[src/rtl/lsu_ctrl.sv]
// rtl/lsu_ctrl.sv - load/store sequencer between the execute stage and the data-memory port
// One access in flight; errors are answered without touching memory.
module lsu_ctrl #(
  parameter int DATA_WIDTH     = 32,
  parameter int ADDR_WIDTH     = 32,
  parameter int TIMEOUT_CYCLES = 255
) (
  input  logic                  clk,
  input  logic                  rst,
  input  logic                  req_valid,
  output logic                  req_ready,
  input  logic                  req_is_store,
  input  logic [2:0]            req_funct3,
  input  logic [ADDR_WIDTH-1:0] req_addr,
  input  logic [DATA_WIDTH-1:0] req_wdata,
  output logic                  mem_req,
  output logic                  mem_we,
  output logic [ADDR_WIDTH-1:0] mem_addr,
  output logic [3:0]            mem_be,
  output logic [DATA_WIDTH-1:0] mem_wdata,
  input  logic                  mem_ack,
  input  logic [DATA_WIDTH-1:0] mem_rdata,
  output logic [4:0]            sx_op,
  output logic [DATA_WIDTH-1:0] sx_in,
  input  logic [DATA_WIDTH-1:0] sx_result,
  output logic                  rsp_valid,
  output logic [DATA_WIDTH-1:0] rsp_rdata,
  output logic                  rsp_err
);

  localparam logic [1:0] IDLE = 2'd0;
  localparam logic [1:0] REQ  = 2'd1;
  localparam logic [1:0] RESP = 2'd2;

  // Extension selects understood by the signext instance.
  localparam logic [4:0] SX_3100  = 5'd0;
  localparam logic [4:0] SX_0700  = 5'd1;
  localparam logic [4:0] SX_1500  = 5'd2;
  localparam logic [4:0] SXU_0700 = 5'd3;
  localparam logic [4:0] SXU_1500 = 5'd4;

  localparam logic [7:0] CNT_LAST = 8'(TIMEOUT_CYCLES - 1);

  logic [1:0]            state;
  logic [7:0]            cnt;
  logic                  is_store_q;
  logic [1:0]            off_q;
  logic [1:0]            off;
  logic                  accept;
  logic                  f3_legal;
  logic                  misaligned;
  logic [4:0]            op_dec;
  logic [3:0]            be_dec;
  logic [DATA_WIDTH-1:0] wdata_dec;

  assign off       = req_addr[1:0];
  assign req_ready = (state == IDLE);
  assign accept    = req_valid & req_ready;
  assign mem_req   = (state == REQ);
  assign rsp_valid = (state == RESP);
  assign rsp_rdata = (rsp_valid && !rsp_err && !is_store_q) ? sx_result : '0;

  always_comb begin
    f3_legal = 1'b0;
    op_dec   = SX_3100;
    case (req_funct3)
      3'b000: begin f3_legal = 1'b1;          op_dec = SX_0700;  end
      3'b001: begin f3_legal = 1'b1;          op_dec = SX_1500;  end
      3'b010: begin f3_legal = 1'b1;          op_dec = SX_3100;  end
      3'b100: begin f3_legal = !req_is_store; op_dec = SXU_0700; end
      3'b101: begin f3_legal = !req_is_store; op_dec = SXU_1500; end
      default: f3_legal = 1'b0;
    endcase
  end

  always_comb begin
    misaligned = 1'b0;
    case (req_funct3[1:0])
      2'b01:   misaligned = off[0];
      2'b10:   misaligned = (off != 2'b00);
      default: misaligned = 1'b0;
    endcase
  end

  // Loads always read the full word; stores replicate data so any lane sees it.
  always_comb begin
    be_dec    = 4'b1111;
    wdata_dec = req_wdata;
    if (req_is_store) begin
      case (req_funct3[1:0])
        2'b00: begin
          be_dec    = 4'b0001 << off;
          wdata_dec = {4{req_wdata[7:0]}};
        end
        2'b01: begin
          be_dec    = 4'b0011 << off;
          wdata_dec = {2{req_wdata[15:0]}};
        end
        default: begin
          be_dec    = 4'b1111;
          wdata_dec = req_wdata;
        end
      endcase
    end
  end

  always_ff @(posedge clk or posedge rst) begin
    if (rst) begin
      state      <= IDLE;
      cnt        <= '0;
      is_store_q <= 1'b0;
      off_q      <= '0;
      mem_we     <= 1'b0;
      mem_addr   <= '0;
      mem_be     <= '0;
      mem_wdata  <= '0;
      sx_op      <= SX_3100;
      sx_in      <= '0;
      rsp_err    <= 1'b0;
    end else begin
      case (state)
        IDLE: begin
          if (accept) begin
            is_store_q <= req_is_store;
            off_q      <= off;
            if (f3_legal && !misaligned) begin
              state     <= REQ;
              cnt       <= '0;
              mem_we    <= req_is_store;
              mem_addr  <= {req_addr[ADDR_WIDTH-1:2], 2'b00};
              mem_be    <= be_dec;
              mem_wdata <= wdata_dec;
              rsp_err   <= 1'b0;
              if (!req_is_store) sx_op <= op_dec;
            end else begin
              state   <= RESP;
              rsp_err <= 1'b1;
            end
          end
        end
        REQ: begin
          // An ack on the final allowed cycle still completes successfully.
          if (mem_ack) begin
            state   <= RESP;
            rsp_err <= 1'b0;
            if (!is_store_q) sx_in <= mem_rdata >> {off_q, 3'b000};
          end else if (cnt == CNT_LAST) begin
            state   <= RESP;
            rsp_err <= 1'b1;
          end else begin
            cnt <= cnt + 8'd1;
          end
        end
        RESP:    state <= IDLE;
        default: state <= IDLE;
      endcase
    end
  end

endmodule

[config.mk]
export PLATFORM = asap7
export DESIGN_NAME = lsu_ctrl
export DESIGN_NICKNAME = d
export VERILOG_FILES = /design/src/rtl/lsu_ctrl.sv
export SDC_FILE = /design/constraint.sdc
export NUM_CORES = 1
export LEC_CHECK = 0
export BUFFER_PORTS_ARGS = -buffer_cell BUFx2_ASAP7_75t_R
export CORE_ASPECT_RATIO = 0.8
export CORE_MARGIN = 1
export CORE_UTILIZATION = 55
export CORNER = WC
export CTS_CLUSTER_DIAMETER = 50
export DETAILED_ROUTE_END_ITERATION = 10
export PLACE_DENSITY = 0.95
export REMOVE_ABC_BUFFERS = 1
export SLEW_MARGIN = 20
export SYNTH_ARGS = -nofsm -noshare
export SYNTH_HDL_FRONTEND = slang
export SYNTH_SLANG_ARGS = --single-unit
[constraint.sdc]
# times in ps, capacitances in fF
create_clock -name clk -period 1240 [get_ports clk]
set_input_delay 248 -clock clk [delete_from_list [all_inputs] [get_ports clk]]
set_output_delay 248 -clock clk [all_outputs]
set_load 5 [all_outputs]
* Word level (Yosys, flattened, before mapping)
Cells that the tools add are included.
Storage, ports and cells: bits in registers 118, bits of input ports 136, output and inout port bits 142, word-level logic and storage cells 76
Operators by class: add/subtract/negate cells 1, equal/unequal tests 14, shift-type cells 3, mux-type cells 23, bitwise logic cells 3, reduce and logical (&&, ||, !) cells 21
Operators by type and width (number):
- 32-bit 2-to-1 mux | 2
- 32-bit one-hot mux with 2 select lines | 1
- 8-bit 2-to-1 mux | 4
- 32-bit by 5-bit >> shifter with 32-bit output | 1
- 8-bit one-hot mux with 2 select lines | 1
- 3-bit one-hot mux with 4 select lines | 1
- 3-bit AND reduction | 3
- 8-bit by 1-bit adder with 8-bit output, second input constant | 1
- 8-bit == test, second input constant | 1
- 2-bit 2-to-1 mux | 4
- 4-bit one-hot mux with 2 select lines | 1
- 3-bit == test, second input constant | 2
- 1-bit one-hot mux with 2 select lines | 3
- 5-bit AND reduction | 1
- 2-bit by 1-bit == test with 1-bit output, second input constant | 2
- 2-bit == test, second input constant | 2
- 1-bit zero test | 4
- 2-bit zero test | 2
- 1-bit 2-to-1 mux | 4
- 4-bit 2-to-1 mux | 1
- 2-bit by 1-bit != test with 1-bit output, second input constant | 2
- 2-bit != test, second input constant | 2
- 2-bit one-hot mux with 2 select lines | 1
- 2-bit AND reduction | 2
- other kinds (13) | 17

* Depth between registers and ports, before layout
Gate-level depths: netlist of run 1.
word-level depth 7, mapped depth 7, mapped depth without buffers 4

* Worst setup path after synthesis of run 1
No wires, ideal clock.
kind register to output, start reg state[1], end out rsp_rdata[10], arrival time 366.5 ps, data required time 992.0 ps, path slack 625.5 ps, stages on the path, launching flop included 7, buffers on the path 2, path through DFFASRHQNx1 BUFx2 INVx1 AND2x2 AND3x1 BUFx2 AND2x2
On the way: longest elaborated chain between the ends 4
RTL lines:
- start: declaration | RTL line 44 | logic [1:0] state;
- start signal: assignment | RTL line 109 | state <= IDLE;
- start signal: assignment | RTL line 127 | state <= REQ;
- start signal: assignment | RTL line 136 | state <= RESP;
- 2-bit == test | RTL line 60 | assign rsp_valid = (state == RESP);
- via rsp_valid | RTL line 26 | output logic rsp_valid,
- 1-bit logical AND (2 in series) | RTL line 61 | assign rsp_rdata = (rsp_valid && !rsp_err && !is_store_q) ? sx_result : '0;
- 32-bit 2-to-1 mux | RTL line 61
- end: declaration | RTL line 27 | output logic [DATA_WIDTH-1:0] rsp_rdata,
The timed path passes the listed nets, and every way through them passes these cells.

* Worst setup path in the final report of run 1
start reg state[1], end out rsp_rdata[9]
On the way: longest elaborated chain between the ends 4
RTL lines (RTL line):
- 2-bit == test | 60
- 1-bit logical AND (2 in series) | 61
- 32-bit 2-to-1 mux | 61
Every way passes these cells.

==> results of run 1 <==
[worst min-delay path by stage]
stage	cells past startpoint	end	slack, ps	from
detailed placement	1	sx_in[5]$_DFFE_PP0P_	83	sx_in[5]$_DFFE_PP0P_
floorplan	1	sx_op[0]$_DFFE_PP0P_	79	sx_op[0]$_DFFE_PP0P_
global placement	1	sx_in[1]$_DFFE_PP0P_	81	sx_in[1]$_DFFE_PP0P_
finish	1	sx_in[1]$_DFFE_PP0P_	82	sx_in[1]$_DFFE_PP0P_
global route	1	sx_in[5]$_DFFE_PP0P_	85	sx_in[5]$_DFFE_PP0P_
CTS	1	sx_in[5]$_DFFE_PP0P_	83	sx_in[5]$_DFFE_PP0P_
[per-stage QoR]
stage,cells,area (sq um)
2_1_floorplan,780,95.6
3_3_place_gp,1148,119
3_5_place_dp,1150,119
4_1_cts,1182,124
5_1_grt,1184,125
6_report,1184,125
[flip-flops by register name, indices dropped and copies added (netlist names)]
name and flops:
mem_wdata 32, sx_in 32, mem_addr 30, cnt 8
mem_be 4, sx_op 3, off_q 2, state 2
is_store_q 1, mem_we 1, rsp_err 1
[metal layers]
metal / part of all wire [%] / track usage, % / up-vias / routed length (um)
M1: - / - / 2941 / -
M2: 31 / 27.3 / 4153 / 719
M3: 46 / 23.4 / 786 / 1080
M4: 15 / 4.31 / 197 / 347
M5: 7.5 / 6.06 / 0 / 173
M6: 0 / 0 / 0 / 0
M7: 0 / 0 / - / 0
[power breakdown]
| part | switching, W | internal [W] | total (W) | leakage (nW) |
|---|---|---|---|---|
| combinational | 0.000157 | 0.000108 | 0.000266 | 938 |
| clock | 0.0000400 | 0.0000561 | 0.0000961 | 100 |
| sequential | 0.0000238 | 0.000146 | 0.000170 | 283 |
[final cells by class]
class / instances / share of cell area, %
multi-input cells: 404 / 32.3
clock buffers: 20 / 3.17
inverters: 140 / 4.95
flip-flops and latches: 116 / 35.3
tie cells: 120 / 4.21
repair buffers: 286 / 16.9
well taps: 86 / 2.01
clock inverters: 12 / 1.24
[Yosys cell counts (all sizes together)]
library cell / n / area share, %
AND3: 17 / 1.6
AND2: 58 / 5.4
OAI21: 19 / 2.3
OA21: 72 / 7.8
XNOR2: 1 / 0.17
NOR2: 7 / 0.65
AND5: 1 / 0.12
OA211: 34 / 4.2
AOI21: 5 / 0.62
AO21: 61 / 5.7
NAND2: 37 / 3.4
AO22: 8 / 1.2
AOI211: 1 / 0.19
OR3: 21 / 1.9
OR4: 7 / 0.76
INV: 140 / 6.5
AO211: 1 / 0.25
NOR3: 1 / 0.17
AND4: 4 / 0.43
OR2: 31 / 2.9
AO221: 14 / 2.2
OR5: 1 / 0.12
DFFASRHQN: 116 / 47
TIELO: 1 / 0.046
AO32: 2 / 0.25
BUF: 48 / 4.2
TIEHI: 1 / 0.046
NAND3: 1 / 0.31
[cells by family (layout without fill, tap and decap cells)]
kind of cell / count (synthesis) / count (layout) / synth area share (%)
other cells: 2 / 120 / 0.0927
xor+xnor: 1 / 1 / 0.170
simple gates: 186 / 186 / 17.8
flops: 116 / 116 / 46.6
compound gates: 217 / 217 / 24.7
buf+inv: 188 / 458 / 10.7
[worst register-to-register path, stage delays in order (launching register included)]
cell         delay (ps)
DFFASRHQNx1         140
NAND3x2              67
AO21x2              112
BUFx3               143
OR2x2                99
OA21x2               33
==> impl_metrics.csv, run 1 <==
group,metric,value,unit
worst_setup_path,start_kind,"flip-flop",
timing,fmax,1180,MHz
timing,rsz0062_at_grt,"false",
power_and_ir_drop,peakVddDrop,2.78,mV
worst_setup_path,worst-path-max-fanout,32,
layout,final_net_count,1221,
die,chipHeight,13.7,um
global_routing,grt-ovfl-total,0,
power_and_ir_drop,p_leak,1320,nW
place,place_congestion,0.572,
global_routing,first_global_vias,7327,
synthesis,ys_seq_area_share,46.6,%
worst_setup_path,critPathLaunch,"state[1]$_DFFE_PP0P_",
timing,min_period,849,ps
clock_tree,path_clk_slew,22,ps
global_routing,grt_use_total,12.3,%
worst_setup_path,endpoint_kind,"output pin",
place,dpl.hpwl,1750,um
run_status,status,"completed",
clock_tree,cts_sinks,116,
timing,maxSlewHeadroom,24.5,%
worst_setup_path,path_depth,6,
worst_setup_path,crit_path_cell_trace,"INVx1 -> AND2x2 -> AND3x1 -> BUFx2 -> AND2x2 -> BUFx2",
timing,finalSetupViolations,0,
worst_setup_path,cp_slowest_stage_delay,136,ps
clock_tree,cts_tree,"done",
layout,multi_input_area,40.2,sq um
worst_setup_path,cp.required,992,ps
worst_setup_path,rr_startpoint,"state[0]$_DFFE_PP0P_",
route,drc,0,
global_routing,grt_pass1_wl,3680,um
route,vias,8077,
synthesis,yosysWarningCount,1,
layout,drive_gt1_share,47.9,%
timing,setup_tns,0,ps
clock_tree,numCtsBuffers,17,
route,viasPerCell,6.82,
layout,syn_to_final_growth,32.2,%
die,core,169,sq um
route,drtAntennaViolNets,0,
clock_tree,cts_max_level,4,
worst_setup_path,path_buf_inv,3,
clock_tree,insertion_delay,122,ps
synthesis,avgSynthCellArea,0.133,sq um
worst_setup_path,cp_slowest_cell,"DFFASRHQNx1",
die,num_rows,43,
timing,period_share,68.4,%
worst_setup_path,crit_family,"buffers and inverters",
global_routing,grt_max_degree,70,
die,io_pins,278,
layout,regArea,44.0,sq um
die,die_w,16.6,um
min_path,hp-class,"flip-flop to flip-flop",
worst_setup_path,critical_path_class,"flip-flop to output pin",
synthesis,synthDistinctLibCells,33,
route,wl_per_cell,1.96,um
clock_tree,clock_path_buffers,2,
power_and_ir_drop,finalPower,0.000532,W
layout,fin_util,73.7,%
layout,num_antenna_cells,0,
worst_setup_path,critPathArrivalTime,601,ps
route,drt-initial-drc-count,189,
worst_setup_path,reg2regPathDepth,5,
die,dieArea,228,sq um
place,io_buffers,273,
timing,fin_ws,391,ps
job,cap_violations,0,
worst_setup_path,critPathCapture,"rsp_rdata[9]",
route,first_pass_iters,4,
layout,layout_commonest_cell,"BUFx2",
die,initial_core_util,55.7,%
clock_tree,cts_root_buf,"BUFx4",
layout,fill_cells,821,
timing,hold_viol,0,
clock_tree,post_cts_resized,0,
place,pre_cts_slack,462,ps
route,postRouteWirelength,2320,um
power_and_ir_drop,power.density,4260,nW/um^2
timing,drv_slew,0,
timing,clock_skew,7.79,ps
layout,final_cell_mix,"280 x BUFx2, 139 x INVx1, 116 x DFFASRHQNx1, 116 x TIEHIx1, 72 x OA21x2",
worst_setup_path,reg2reg_to,"mem_addr[25]$_DFFE_PP0P_",
clock_tree,cts_hold_buf,0,
worst_setup_path,reg2reg_slack,612,ps
synthesis,synth_seq_cells,116,
synthesis,synth_area,94.4,sq um
timing,holdWs,81.7,ps
timing,tightest_slew,242,ps
synthesis,postSynthCellCount,710,
clock_tree,cts_setup_buffers,0,
Note: power is estimated with default switching activity, not from simulation.
==> run 2: changes to the inputs <==
- CORE_UTILIZATION: 55 -> 51
- PLACE_DENSITY: 0.95 -> 0.91
- clock period: 1240 -> 870 ps (I/O delays scaled with it)
==> run 2 against run 1 <==
Die area grew 6.8%. Global-route usage decreased by 0.92 points. Clock skew fell by 0.61 ps. Critical path type unchanged. Non-clock buffer count is 1 lower. Combinational power grew 42%. Count of clock-buffer cells in the layout grew 1. Register-to-register slack worse by 290 ps.
==> impl_metrics.csv, run 2 (synthesis results as in run 1) <==
group,metric,value,unit
run_status,status,"completed",
route,wl_m2,774,um
layout,final_net_count,1220,
die,num_rows,44,
clock_tree,post_cts_resized,0,
clock_tree,path_clk_slew,21,ps
layout,num_antenna_cells,0,
die,dieArea,244,sq um
worst_setup_path,critPathArrivalTime,623,ps
layout,syn_to_final_growth,31.6,%
timing,tightest_slew,240,ps
layout,fill_cells,929,
place,io_buffers,273,
min_path,min_from,"sx_in[21]$_DFFE_PP0P_",
route,wl_per_cell,1.96,um
die,chipHeight,14.2,um
route,m4_wirelength,311,um
timing,min_period,797,ps
place,place_congestion,0.586,
route,postRouteWirelength,2320,um
worst_setup_path,cp_slowest_cell,"DFFASRHQNx1",
layout,stdcell_area,124,sq um
timing,fmax,1250,MHz
global_routing,first_global_vias,7350,
place,dpl.hpwl,1760,um
clock_tree,insertion_delay,121,ps
worst_setup_path,reg2reg_slack,323,ps
worst_setup_path,endpoint_kind,"output pin",
layout,largestRegisters,"mem_wdata: 32 flops, sx_in: 32 flops, mem_addr: 30 flops",
timing,setup_tns,0,ps
job,cap_violations,0,
worst_setup_path,reg2regPathDepth,5,
timing,hold_viol,0,
route,vias,8057,
die,io_pins,278,
power_and_ir_drop,peakVddDrop,2.81,mV
worst_setup_path,crit_path_cell_trace,"INVx1 -> AND2x2 -> AND3x1 -> BUFx3 -> AND2x2 -> BUFx2",
min_path,hp-class,"flip-flop to flip-flop",
clock_tree,cts_hold_buf,0,
clock_tree,cts_sinks,116,
timing,maxSlewHeadroom,25.1,%
clock_tree,cts_setup_buffers,0,
route,wl_m3,1070,um
clock_tree,clock_path_buffers,2,
clock_tree,cts_root_buf,"BUFx4",
worst_setup_path,worst-path-max-fanout,17,
worst_setup_path,start_kind,"flip-flop",
worst_setup_path,reg2reg_to,"sx_in[25]$_DFFE_PP0P_",
route,drt-initial-drc-count,144,
clock_tree,numCtsBuffers,17,
layout,drive_gt1_share,47.8,%
timing,clock_skew,7.18,ps
die,die_w,17.2,um
clock_tree,cts_max_level,4,
min_path,hold-path-cell-count,1,
timing,rsz0062_at_grt,"false",
timing,period_share,91.6,%
worst_setup_path,rr_startpoint,"state[0]$_DFFE_PP0P_",
layout,final_cell_mix,"278 x BUFx2, 139 x INVx1, 116 x DFFASRHQNx1, 116 x TIEHIx1, 72 x OA21x2",
layout,regArea,44.0,sq um
route,drtAntennaViolNets,0,
route,first_pass_iters,4,
timing,drv_slew,0,
global_routing,grt-ovfl-total,0,
min_path,whs_endpoint,"sx_in[21]$_DFFE_PP0P_",
global_routing,grt_pass1_wl,3590,um
worst_setup_path,cp.required,696,ps
timing,finalSetupViolations,0,
worst_setup_path,critical_path_class,"flip-flop to output pin",
die,initial_core_util,52.3,%
die,core,180,sq um
route,drc,0,
place,dpl-instance-area,119,sq um
power_and_ir_drop,power.density,6070,nW/um^2
worst_setup_path,crit_top_cell,"AND2x2",
global_routing,grt_use_total,11.4,%
worst_setup_path,cp_slowest_stage_delay,134,ps
power_and_ir_drop,p_leak,1320,nW
global_routing,grt_max_degree,75,
layout,multi_input_area,40.2,sq um
layout,layout_commonest_cell,"BUFx2",
clock_tree,cts_tree,"done",
route,viasPerCell,6.80,
## run 2: metal layers
layer	GRT usage (%)	part of all wire (%)
M3	21.9	46
M7	0	0
M5	4.69	7.0
M4	3.93	13
M2	25.8	33
M6	0	0
## run 2: cell type report
cell class	count	area share (%)
flip-flops and latches	116	35.4
repair buffers	285	16.9
multi-input cells	404	32.4
clock inverters	10	0.705
well taps	88	2.07
tie cells	120	4.23
inverters	140	4.97
clock buffers	21	3.27
## run 2: through the flow
step	cells	power [W]	hold slack, ps	util (%)	worst slack [ps]
6_report	1184	0.000753	80.9	68.9	72.7
5_1_grt	1184	0.000777	77.5	68.9	42.6
4_1_cts	1184	0.000755	82.1	68.9	71.5
3_5_place_dp	1153	0.000621	82.2	66.1	204
3_3_place_gp	1151	0.000616	81.2	66.0	215
2_1_floorplan	780	0.000519	79.0	-	148
## run 2: worst max-delay path by stage
stage | startpoint | end | slack, ps
after floorplan | rst | cnt[0]$_DFFE_PP0P_ | 148
after global placement | state[1]$_DFFE_PP0P_ | rsp_rdata[17] | 215
after detailed placement | state[1]$_DFFE_PP0P_ | rsp_rdata[18] | 204
after CTS | state[1]$_DFFE_PP0P_ | rsp_rdata[18] | 72
after global routing | state[1]$_DFFE_PP0P_ | rsp_rdata[24] | 43
final | state[1]$_DFFE_PP0P_ | rsp_rdata[18] | 73
## run 2: critical path, delay by kind of cell (launching register included)
kind                   cells  cell delay (ps)
buffers and inverters      3              171
AND/OR/NAND/NOR            3              193
flip-flops                 1              134
## run 2: where the power goes
| part | total (W) | switching [W] | leakage, nW | internal (W) |
|---|---|---|---|---|
| Combinational | 0.000377 | 0.000224 | 939 | 0.000152 |
| Clock | 0.000134 | 0.0000536 | 97.4 | 0.0000799 |
| Sequential | 0.000242 | 0.0000342 | 283 | 0.000208 |
| Total | 0.000753 | 0.000311 | 1320 | 0.000440 |
